$ cat src/rtl/pe_pkg.sv
// Shared width defaults and saturation-bound helpers for the double-buffered-weight PE.
package pe_pkg;

    localparam int unsigned PE_DATA_W   = 8;
    localparam int unsigned PE_WEIGHT_W = 8;
    localparam int unsigned PE_ACC_W    = 16;

    // Largest representable value of a w-bit word (w <= 63).
    function automatic logic [63:0] sat_max(input int unsigned w, input bit sgn);
        logic [63:0] one;
        one = 64'd1;
        return sgn ? ((one << (w - 1)) - 64'd1) : ((one << w) - 64'd1);
    endfunction

    // Smallest representable value, as a 64-bit pattern to be truncated to w bits.
    function automatic logic [63:0] sat_min(input int unsigned w, input bit sgn);
        logic [63:0] one;
        one = 64'd1;
        return sgn ? ~((one << (w - 1)) - 64'd1) : 64'd0;
    endfunction

endpackage

$ cat src/rtl/pe_mac_core.sv
// Combinational multiply-add: sum_out = sum_in + data*weight, with operand extension.
// Defining PE_SATURATE_EN clamps the sum instead of wrapping and adds the clamp output.
module pe_mac_core
    import pe_pkg::*;
#(
    parameter int unsigned DATA_W   = PE_DATA_W,
    parameter int unsigned WEIGHT_W = PE_WEIGHT_W,
    parameter int unsigned ACC_W    = PE_ACC_W,
    parameter bit          SIGNED   = 1'b1
) (
    input  logic [DATA_W-1:0]   data,
    input  logic [WEIGHT_W-1:0] weight,
    input  logic [ACC_W-1:0]    sum_in,
    output logic [ACC_W-1:0]    sum_out
`ifdef PE_SATURATE_EN
    ,
    output logic                clamp
`endif
);

    localparam int unsigned P_W = DATA_W + WEIGHT_W;
`ifdef PE_SATURATE_EN
    // One guard bit above the accumulator exposes overflow.
    localparam int unsigned X_W = ACC_W + 1;
`else
    localparam int unsigned X_W = ACC_W;
`endif

    logic [P_W-1:0] data_x;
    logic [P_W-1:0] weight_x;
    logic [P_W-1:0] prod;
    logic [X_W-1:0] prod_x;
    logic [X_W-1:0] sum_x;
    logic [X_W-1:0] total;

    // Extend operands to full product width so the low P_W bits are exact.
    always_comb begin
        if (SIGNED) begin
            data_x   = P_W'($signed(data));
            weight_x = P_W'($signed(weight));
        end else begin
            data_x   = P_W'(data);
            weight_x = P_W'(weight);
        end
        prod = data_x * weight_x;
        if (SIGNED) begin
            prod_x = X_W'($signed(prod));
            sum_x  = X_W'($signed(sum_in));
        end else begin
            prod_x = X_W'(prod);
            sum_x  = X_W'(sum_in);
        end
        total = sum_x + prod_x;
    end

`ifdef PE_SATURATE_EN
    localparam logic [ACC_W-1:0] SAT_MAX = ACC_W'(sat_max(ACC_W, SIGNED));
    localparam logic [ACC_W-1:0] SAT_MIN = ACC_W'(sat_min(ACC_W, SIGNED));

    // Signed overflow: guard and sign bits disagree; unsigned overflow: carry out.
    always_comb begin
        clamp   = 1'b0;
        sum_out = total[ACC_W-1:0];
        if (SIGNED) begin
            if (total[ACC_W] != total[ACC_W-1]) begin
                clamp   = 1'b1;
                sum_out = total[ACC_W] ? SAT_MIN : SAT_MAX;
            end
        end else if (total[ACC_W]) begin
            clamp   = 1'b1;
            sum_out = SAT_MAX;
        end
    end
`else
    assign sum_out = total;
`endif

endmodule

$ cat src/rtl/pe_dbw.sv
// Weight-stationary systolic MAC cell with a shadow weight on a shift chain and a rippling swap token.
// Build option PE_SATURATE_EN: saturating accumulate plus a registered sat_flag output.
module pe_dbw
    import pe_pkg::*;
#(
    parameter int unsigned DATA_W   = PE_DATA_W,
    parameter int unsigned WEIGHT_W = PE_WEIGHT_W,
    parameter int unsigned ACC_W    = PE_ACC_W,   // must be >= DATA_W + WEIGHT_W
    parameter bit          SIGNED   = 1'b1
) (
    input  logic                clock,
    input  logic                reset_n,
    input  logic                active,
    input  logic [DATA_W-1:0]   datain,
    input  logic [ACC_W-1:0]    sumin,
    input  logic [WEIGHT_W-1:0] win,
    input  logic                wwrite,
    input  logic                wswap,
    output logic [ACC_W-1:0]    maccout,
    output logic [DATA_W-1:0]   dataout,
    output logic [WEIGHT_W-1:0] wout,
    output logic                wwriteout,
    output logic                wswapout,
    output logic                activeout,
    output logic                wvalid
`ifdef PE_SATURATE_EN
    ,
    output logic                sat_flag
`endif
);

    logic [WEIGHT_W-1:0] shadow;
    logic [WEIGHT_W-1:0] act_w;
    logic [ACC_W-1:0]    mac_sum;
`ifdef PE_SATURATE_EN
    logic                mac_clamp;
`endif

    pe_mac_core #(
        .DATA_W   (DATA_W),
        .WEIGHT_W (WEIGHT_W),
        .ACC_W    (ACC_W),
        .SIGNED   (SIGNED)
    ) u_mac (
        .data    (datain),
        .weight  (act_w),
        .sum_in  (sumin),
        .sum_out (mac_sum)
`ifdef PE_SATURATE_EN
        ,
        .clamp   (mac_clamp)
`endif
    );

    assign wout = shadow;

    // All state updates use pre-edge values, so a swap reaches the MAC one cycle later.
    always_ff @(posedge clock) begin
        if (!reset_n) begin
            shadow    <= '0;
            act_w     <= '0;
            wvalid    <= 1'b0;
            maccout   <= '0;
            dataout   <= '0;
            wwriteout <= 1'b0;
            wswapout  <= 1'b0;
            activeout <= 1'b0;
`ifdef PE_SATURATE_EN
            sat_flag  <= 1'b0;
`endif
        end else begin
            if (wwrite) begin
                shadow <= win;
            end
            if (wswap) begin
                act_w  <= shadow;
                wvalid <= 1'b1;
            end
            if (active) begin
                maccout  <= mac_sum;
                dataout  <= datain;
`ifdef PE_SATURATE_EN
                sat_flag <= mac_clamp;
`endif
            end
            wwriteout <= wwrite;
            wswapout  <= wswap;
            activeout <= active;
        end
    end

endmodule

$ cat config.mk
export PLATFORM = ihp-sg13g2
export DESIGN_NAME = pe_dbw
export DESIGN_NICKNAME = d
export VERILOG_FILES = /design/src/rtl/pe_pkg.sv /design/src/rtl/pe_mac_core.sv /design/src/rtl/pe_dbw.sv
export SDC_FILE = /design/constraint.sdc
export NUM_CORES = 1
export LEC_CHECK = 0
export CAP_MARGIN = 10
export CORE_ASPECT_RATIO = 0.8
export CORE_MARGIN = 25
export CORE_UTILIZATION = 50
export CTS_CLUSTER_DIAMETER = 50
export DETAILED_ROUTE_END_ITERATION = 8
export DONT_BUFFER_PORTS = 1
export SYNTH_ARGS = -nofsm -noshare
export SYNTH_HDL_FRONTEND = slang
export SYNTH_HIERARCHICAL = 1
export SYNTH_SLANG_ARGS = --single-unit
$ cat constraint.sdc
create_clock -name clock -period 5.4 [get_ports clock]
set_input_delay 1.08 -clock clock [delete_from_list [all_inputs] [get_ports clock]]
set_output_delay 1.08 -clock clock [all_outputs]
set_load 0.02 [all_outputs]
== Yosys cells after proc, flatten, opt, wreduce, memory -nomap -nowiden ==
Index checks and enable logic that the tools add are counted.

* Multiply operators: 1
* $add $sub $neg: 1

{| class="wikitable"
|+ Operators by type and width
! cell !! count
|-
| $add 16x16->16 || 1
|-
| $mul 8x8->16 || 1
|}

* Flip-flop bits (word level): 44
* Word-level logic and storage cells: 10

== Longest topological paths before layout ==
Gate-level depths: netlist of run 1.

* Depth after elaboration: 2
* Mapped depth: 23
* Depth with buffers taken out: 19

== Hierarchy ==
The synthesis of run 1 kept the hierarchy.

{| class="wikitable"
|+ Modules (own cells, without submodules)
! module !! area an instance (um^2) !! instances !! sequential area each (um^2) !! cells each
|-
| pe_mac_core || 8,461.2 || 1 || 0.0 || 807
|-
| pe_dbw || 3,516.3 || 1 || 2,155.5 || 140
|}

== Worst setup path after synthesis of run 1 ==
OpenSTA, ideal clock, no wires.

* Kind: input to register
* Start point: in datain[3]
* End point: reg maccout[15]
* Setup slack: 1,680 ps
* Data required time: 5,284 ps
* Stages: 21
* Data arrival time: 3,604 ps
* Cell sequence: buf_4 buf_4 nand2_1 xnor2_1 mux2_1 buf_1 xor2_1 xnor2_1 xnor2_1 nand3_1 a221oi_1 or3_2 a221oi_1 or4_1 nand2_1 nor3_1 or4_1 nand3_1 xnor2_1 mux2_2 and2_1

* Longest elaborated chain between the ends: 2

{| class="wikitable"
|+ RTL lines
! element !! line !! text
|-
| start: declaration || pe_dbw.sv:14 || <nowiki>input logic [DATA_W-1:0] datain,</nowiki>
|-
| $mul 8x8->16 || pe_mac_core.sv:45 || <nowiki>prod = data_x * weight_x;</nowiki>
|-
| $add 16x16->16 || pe_mac_core.sv:53 || <nowiki>total = sum_x + prod_x;</nowiki>
|-
| net mac_sum[15] || pe_dbw.sv:34 || <nowiki>logic [ACC_W-1:0] mac_sum;</nowiki>
|-
| end signal: assignment || pe_dbw.sv:80 || <nowiki>maccout <= mac_sum;</nowiki>
|-
| end: declaration || pe_dbw.sv:19 || <nowiki>output logic [ACC_W-1:0] maccout,</nowiki>
|}

The timed path passes the listed nets, and every way through them passes these cells.
A chain may end at the register's enable or synchronous reset.

== Final worst setup path of run 1 ==
* Start point: in datain[1]
* End point: reg maccout[15]

Same word-level chain as after synthesis.

==> results of run 1 <==
## logic make-up after synthesis
group | count (synthesis)
AOI/OAI and AO/OA | 235
xor gates and xnor gates | 129
buffers and inverters | 103
DFF | 44
muxes | 44
other | 1
and+or+nand+nor | 391
## Yosys cell counts, drive strengths merged
master / number
nor3: 25
or2: 9
o21ai: 94
xnor2: 100
and4: 5
nor2: 53
buf: 74
a21o: 31
a22oi: 30
nand4: 15
a221oi: 15
nand3: 30
and3: 10
and2: 65
nand3b: 5
inv: 29
or3: 14
nor2b: 12
nand2b: 30
dfrbpq: 44
or4: 4
xor2: 29
mux2: 44
tiehi: 1
nor4: 5
a21oi: 65
nand2: 109
## worst max-delay path by stage
stage,endpoint,depth (start not counted),startpoint
global route,maccout[15]$_SDFFE_PN0P_,19,datain[1]
finish,maccout[15]$_SDFFE_PN0P_,19,datain[1]
detailed placement,maccout[15]$_SDFFE_PN0P_,19,datain[1]
global placement,maccout[15]$_SDFFE_PN0P_,19,datain[1]
CTS,maccout[15]$_SDFFE_PN0P_,19,datain[1]
floorplan,maccout[15]$_SDFFE_PN0P_,21,datain[3]
## stage by stage
| step | power (mW) | worst slack, ns |
|---|---|---|
| 3_3_place_gp | 0.769 | 1.25 |
| 5_1_grt | 1.04 | 0.987 |
| 3_5_place_dp | 0.770 | 1.14 |
| 6_report | 0.978 | 1.32 |
| 2_1_floorplan | 0.759 | 1.68 |
| 4_1_cts | 0.988 | 1.32 |
## sequential cells by signal (all words and copies together), names as in the netlist
name,cells
wout,8
dataout,8
maccout,16
act_w,8
activeout,1
wwriteout,1
wvalid,1
wswapout,1
## cell type report
type                       count  area [um^2]  area share
clock buffer                   9          212      0.0183
clock inverter                 4         21.8     0.00188
inverter                      29          160      0.0138
multi-input combinational    799         8540       0.736
sequential                    44         2160       0.186
tie                           44          319      0.0275
timing repair buffer          26          189      0.0163
## cells in the final DEF (no fill, tap or decap), types with 2 or more instances in the layout
| master | instances |
|---|---|
| sg13g2_nor3_1 | 25 |
| sg13g2_nand3_1 | 30 |
| sg13g2_inv_1 | 32 |
| sg13g2_and4_1 | 4 |
| sg13g2_nand3b_1 | 5 |
| sg13g2_a21oi_2 | 2 |
| sg13g2_mux2_1 | 39 |
| sg13g2_a22oi_1 | 30 |
| sg13g2_xor2_1 | 29 |
| sg13g2_and2_1 | 65 |
| sg13g2_nand4_1 | 15 |
| sg13g2_and3_1 | 10 |
| sg13g2_buf_1 | 26 |
| sg13g2_nand2_1 | 107 |
| sg13g2_nand2b_1 | 30 |
| sg13g2_nand2_2 | 2 |
| sg13g2_tiehi | 44 |
| sg13g2_or2_2 | 2 |
| sg13g2_or2_1 | 7 |
| sg13g2_nor4_1 | 5 |
| sg13g2_or3_1 | 13 |
| sg13g2_nor2b_1 | 11 |
| sg13g2_dfrbpq_1 | 44 |
| sg13g2_nor2_1 | 52 |
| sg13g2_o21ai_1 | 94 |
| sg13g2_a221oi_1 | 15 |
| sg13g2_or4_1 | 4 |
| sg13g2_a21o_1 | 30 |
| sg13g2_mux2_2 | 5 |
| sg13g2_xnor2_1 | 100 |
| sg13g2_a21oi_1 | 63 |
| sg13g2_buf_8 | 9 |
## worst min-delay path: stages (launching register included)
cell             delay (ns)
sg13g2_dfrbpq_1        0.23
sg13g2_o21ai_1         0.10
sg13g2_inv_1           0.02
## power by group through the flow
stage | Clock [mW] | Combinational (mW) | Sequential (mW)
CTS | 0.221 | 0.260 | 0.507
finish | 0.213 | 0.262 | 0.504
floorplan | 0 | 0.259 | 0.500
detailed placement | 0 | 0.259 | 0.511
global route | 0.234 | 0.293 | 0.508
global placement | 0 | 0.258 | 0.511
## routing by layer
metal   GRT usage  part of all wire  vias up
Metal1          -                 -     3246
Metal2      0.158              0.47     2784
Metal3      0.142              0.52       67
Metal4          0             0.014        0
Metal5          0                 0        -
==> results.tsv, run 1 <==
metric	value	unit
fillers	1432	
path_cells	nand2_1 -> xor2_1 -> xnor2_1 -> xor2_1 -> xnor2_1 -> o21ai_1 -> a221oi_1 -> nand3_1 -> a221oi_1 -> or3_2 -> a221oi_1 -> or4_1 -> nand3_1 -> a21oi_1 -> o21ai_1 -> nand3_1 -> xnor2_1 -> mux2_2 -> and2_1	
cts_tree	done	
n_tap_cell	0	
place_inst	942	
synth_simple_gate_area_share	0.289	
post_cts_resized	0	
grt_pass1_wl	37700	um
mean_cell_area_of_the_mapped_netlist	12.6	um^2
synth_sequential_area_ratio	0.180	
worst_hold_path.num_cells	2	
io-pin-count	73	
worstPathMaxFanout	20	
postLayoutCellArea	11600	um^2
switchingPower	253	uW
run_status	complete, no violations	
critical_path_arrival	4.14	ns
placedInstanceArea	11400	um^2
sequentialPowerShare	0.515	
grt_pass1_vias	6179	
worst_setup_path_end_kind	register	
rr_endpoint	maccout[15]$_SDFFE_PN0P_	
clock-sinks	44	
power.internal	724	uW
setup_repair_after_global_routing_missed_its_margin	false	
number_of_warnings_printed_during_yosys_synthesis	4	
holdCritPathClass	reg2reg	
irDropWorstVdd	0.00180	V
xor_xnor_share_of_the_synthesized_area	0.156	
cp_num_buf_inv	0	
hold-path-endpoint	wvalid$_SDFFE_PN0P_	
cts_hold_buf	0	
n_antenna_cell	0	
worstHoldStart	wvalid$_SDFFE_PN0P_	
startpoint_type	input port	
power-per-cell-area	84.4	nW/um^2
finalHoldViolations	0	
pwr-share-comb	0.267	
floorplan.die.height	188	um
number_of_nets_with_antenna_violations_after_detailed_routing	0	
grt_antenna_before_repair	0	
drc	0	
ctsRootBufferMaster	sg13g2_buf_8	
detail_route.iter0.violations	260	
max-cap-violations	0	
cp_data_required_time	5.46	ns
wl_metal4	330	um
drv_fanout	0	
fp.dieArea	42000	um^2
postSynthCellCount	947	
gr-total-overflow	0	
utilization	0.495	
drt_pre_antenna_iters	5	
crit_slowest_cell	sg13g2_a221oi_1	
ys_ff_latch	44	
regToRegSetupSlack	1.64	ns
initial_core_util	0.511	
detail_route.wirelength	23400	um
yosysTopAreaCell	sg13g2_dfrbpq_1	
worst_r2r_startpoint	act_w[0]$_SDFFE_PN0P_	
dpl.hpwl	19000	um
critical_path_class	in2reg	
max_slew_margin	0.817	
die_width	223	um
route.metal3.wl	12100	um
worst_pin_slew	0.459	ns
achievable-frequency	245	MHz
yosys.cell_types.count	41	
port_buffers	0	
clk_transition_reported_paths	0.03	ns
cts-root-to-sink-buffers	2	
route.detailed.vias_per_inst	6.38	
timing.hold.ws	0.380	ns
wl_metal2	11000	um
finalWeightedCongestion	0.496	
cp_top_family	compound AO/OA/AOI/OAI gates	
clockPowerShare	0.218	
worst_r2r_path_depth	21	
switching_share	0.259	
ys_top_cells_by_area	sg13g2_dfrbpq_1, sg13g2_xnor2_1, sg13g2_o21ai_1	
detailroute.via_count	6097	
final_max_slew_viol_count	0	
period_needed	4.08	ns
final_tns_setup	0	ns
fin_cells	955	
cts_buffers	9	
share_of_post_route_cells_with_drive_strength_above_1	0.0272	
postCtsSetupRepairBufs	0	
grt_max_degree	45	
muxShareOfSynthArea	0.0674	
post_syn_area	12000	um^2
cts-htree-levels	3	
report.final.setup_viol	0	
worst_skew_pair.late_latency	0.18	ns
core_outline_area	23400	um^2
grt_util_all_layers	0.0747	
area_growth_syn_to_layout	-3.20	%
synth_compound_gate_area_share	0.200	
clock_skew	0.00379	ns
avgRoutedWirePerCell	24.5	um
static-leakage-power	781	nW
timing.final.crit_share	0.755	
synth_comb_area_leader	simple AND/OR/NAND/NOR gates	
critical_path.max_stage_delay	0.41	ns
post-synth-top-area-fraction	0.180	
placementRows	36	
design.final.nets	990	
Power figures use the tool's default switching activity.
==> inputs of run 2 (changes only) <==
clock period = 4 ns   (was 5.4 ns; I/O delays follow)
==> results.tsv, run 2 (synthesized netlist as in run 1, its figures left out) <==
metric	value	unit
ctsRootBufferMaster	sg13g2_buf_8	
pre_cts_ws	0.296	ns
worst_pin_slew	0.369	ns
detailroute.via_count	6128	
floorplan.die.height	188	um
cts-root-to-sink-buffers	2	
area_growth_syn_to_layout	-2.64	%
report.final.setup_viol	0	
route.detailed.vias_per_inst	6.36	
layout_common_cells	sg13g2_nand2_1, sg13g2_xnor2_1, sg13g2_o21ai_1	
setup_repair_after_global_routing_missed_its_margin	false	
finalWeightedCongestion	0.495	
die_width	223	um
utilization	0.497	
finalHoldViolations	0	
cts_tree	done	
fin_cells	963	
cp_data_required_time	4.07	ns
grt_antenna_before_repair	0	
dpl.hpwl	19400	um
achievable-frequency	285	MHz
irDropWorstVdd	0.00177	V
timing.critical_path.to	maccout[15]$_SDFFE_PN0P_	
drc	0	
wl_metal2	11300	um
grt_pass1_vias	6255	
post_cts_resized	0	
final_tns_setup	0	ns
worst_setup_path_startpoint	datain[1]	
cts_hold_buf	0	
layout_commonest_cell	sg13g2_nand2_1	
detail_route.iter0.violations	329	
worst_r2r_startpoint	act_w[0]$_SDFFE_PN0P_	
post-route-worst-setup-slack	0.491	ns
regMostFlops	maccout	
final_max_slew_viol_count	0	
initial_core_util	0.511	
rr_endpoint	maccout[15]$_SDFFE_PN0P_	
n_antenna_cell	0	
drv_fanout	0	
postCtsSetupRepairBufs	0	
worst_setup_path_end_kind	register	
io-pin-count	73	
critical_path_class	in2reg	
n_tap_cell	0	
detail_route.wirelength	23900	um
worstPathMaxFanout	20	
holdCritPathClass	reg2reg	
cts-htree-levels	3	
startpoint_type	input port	
wl_metal4	390	um
design.final.nets	998	
run_status	complete, no violations	
grt_pass1_wl	38200	um
max_slew_margin	0.853	
drt_pre_antenna_iters	4	
cts_buffers	9	
route.metal3.wl	12100	um
gr-total-overflow	0	
place_inst	950	
period_needed	3.51	ns
regToRegSetupSlack	0.53	ns
power-per-cell-area	114	nW/um^2
fp.dieArea	42000	um^2
max-cap-violations	0	
port_buffers	0	
timing.final.crit_share	0.877	
core_outline_area	23400	um^2
clock-sinks	44	
grt_util_all_layers	0.0759	
number_of_nets_with_antenna_violations_after_detailed_routing	0	
worst_r2r_path_depth	22	
placementRows	36	
worst_skew_pair.late_latency	0.18	ns
static-leakage-power	772	nW
timing.hold.ws	0.387	ns
largest_register_ff_count	16	
share_of_post_route_cells_with_drive_strength_above_1	0.0291	
grt_max_degree	45	
avgRoutedWirePerCell	24.8	um
critical_path_arrival	3.58	ns
clock_skew	0.00371	ns
clk_transition_reported_paths	0.03	ns
run 2: changes by cell type in the layout (fill, tap and decap cells not counted), sizes merged:
| cell | delta |
|---|---|
| buf | +8 |
run 2: layout make-up:
| class | count | area, um^2 |
|---|---|---|
| clock inverter | 4 | 21.8 |
| multi-input combinational | 799 | 8540 |
| sequential | 44 | 2160 |
| clock buffer | 9 | 212 |
| fill | 1450 | 11800 |
| tie | 44 | 319 |
| inverter | 29 | 160 |
| timing repair buffer | 34 | 256 |
run 2: routing by layer:
| metal | global-route usage | part of all wire |
|---|---|---|
| Metal5 | 0 | 0 |
| Metal4 | 0 | 0.016 |
| Metal3 | 0.144 | 0.51 |
| Metal2 | 0.160 | 0.47 |
run 2: worst max-delay path, cell delays in order:
cell and delay [ns]:
sg13g2_nand2b_1 0.12, sg13g2_o21ai_1 0.18, sg13g2_a21oi_1 0.12, sg13g2_o21ai_1 0.29, sg13g2_a21o_1 0.21, sg13g2_nand2_1 0.07
sg13g2_a221oi_1 0.29, sg13g2_a21o_1 0.19, sg13g2_nand3_1 0.18, sg13g2_a221oi_1 0.17, sg13g2_nor2_1 0.08, sg13g2_a21o_1 0.12
sg13g2_a21o_2 0.15, sg13g2_nor2_1 0.08, sg13g2_or4_1 0.12, sg13g2_nand3_1 0.08, sg13g2_xnor2_1 0.11, sg13g2_mux2_2 0.14
sg13g2_and2_1 0.07
run 2: stage by stage:
stage	instance area [um^2]	power (mW)
after floorplan	12300	1.02
after global routing	11700	1.40
after CTS	11700	1.34
after global placement	11400	1.04
after detailed placement	11400	1.04
final	11700	1.33
run 2: report_power, final:
part,total (mW),internal (mW),switching (mW)
Clock,0.292,0.168,0.123
Combinational,0.358,0.170,0.188
Sequential,0.681,0.641,0.0397
run 2: how the worst min path moves through the flow:
stage,start,to,cells after the start
6_report,wvalid$_SDFFE_PN0P_,wvalid$_SDFFE_PN0P_,2
5_1_grt,wvalid$_SDFFE_PN0P_,wvalid$_SDFFE_PN0P_,2
4_1_cts,wvalid$_SDFFE_PN0P_,wvalid$_SDFFE_PN0P_,2
3_5_place_dp,wvalid$_SDFFE_PN0P_,wvalid$_SDFFE_PN0P_,2
3_3_place_gp,wvalid$_SDFFE_PN0P_,wvalid$_SDFFE_PN0P_,2
2_1_floorplan,wvalid$_SDFFE_PN0P_,wvalid$_SDFFE_PN0P_,2
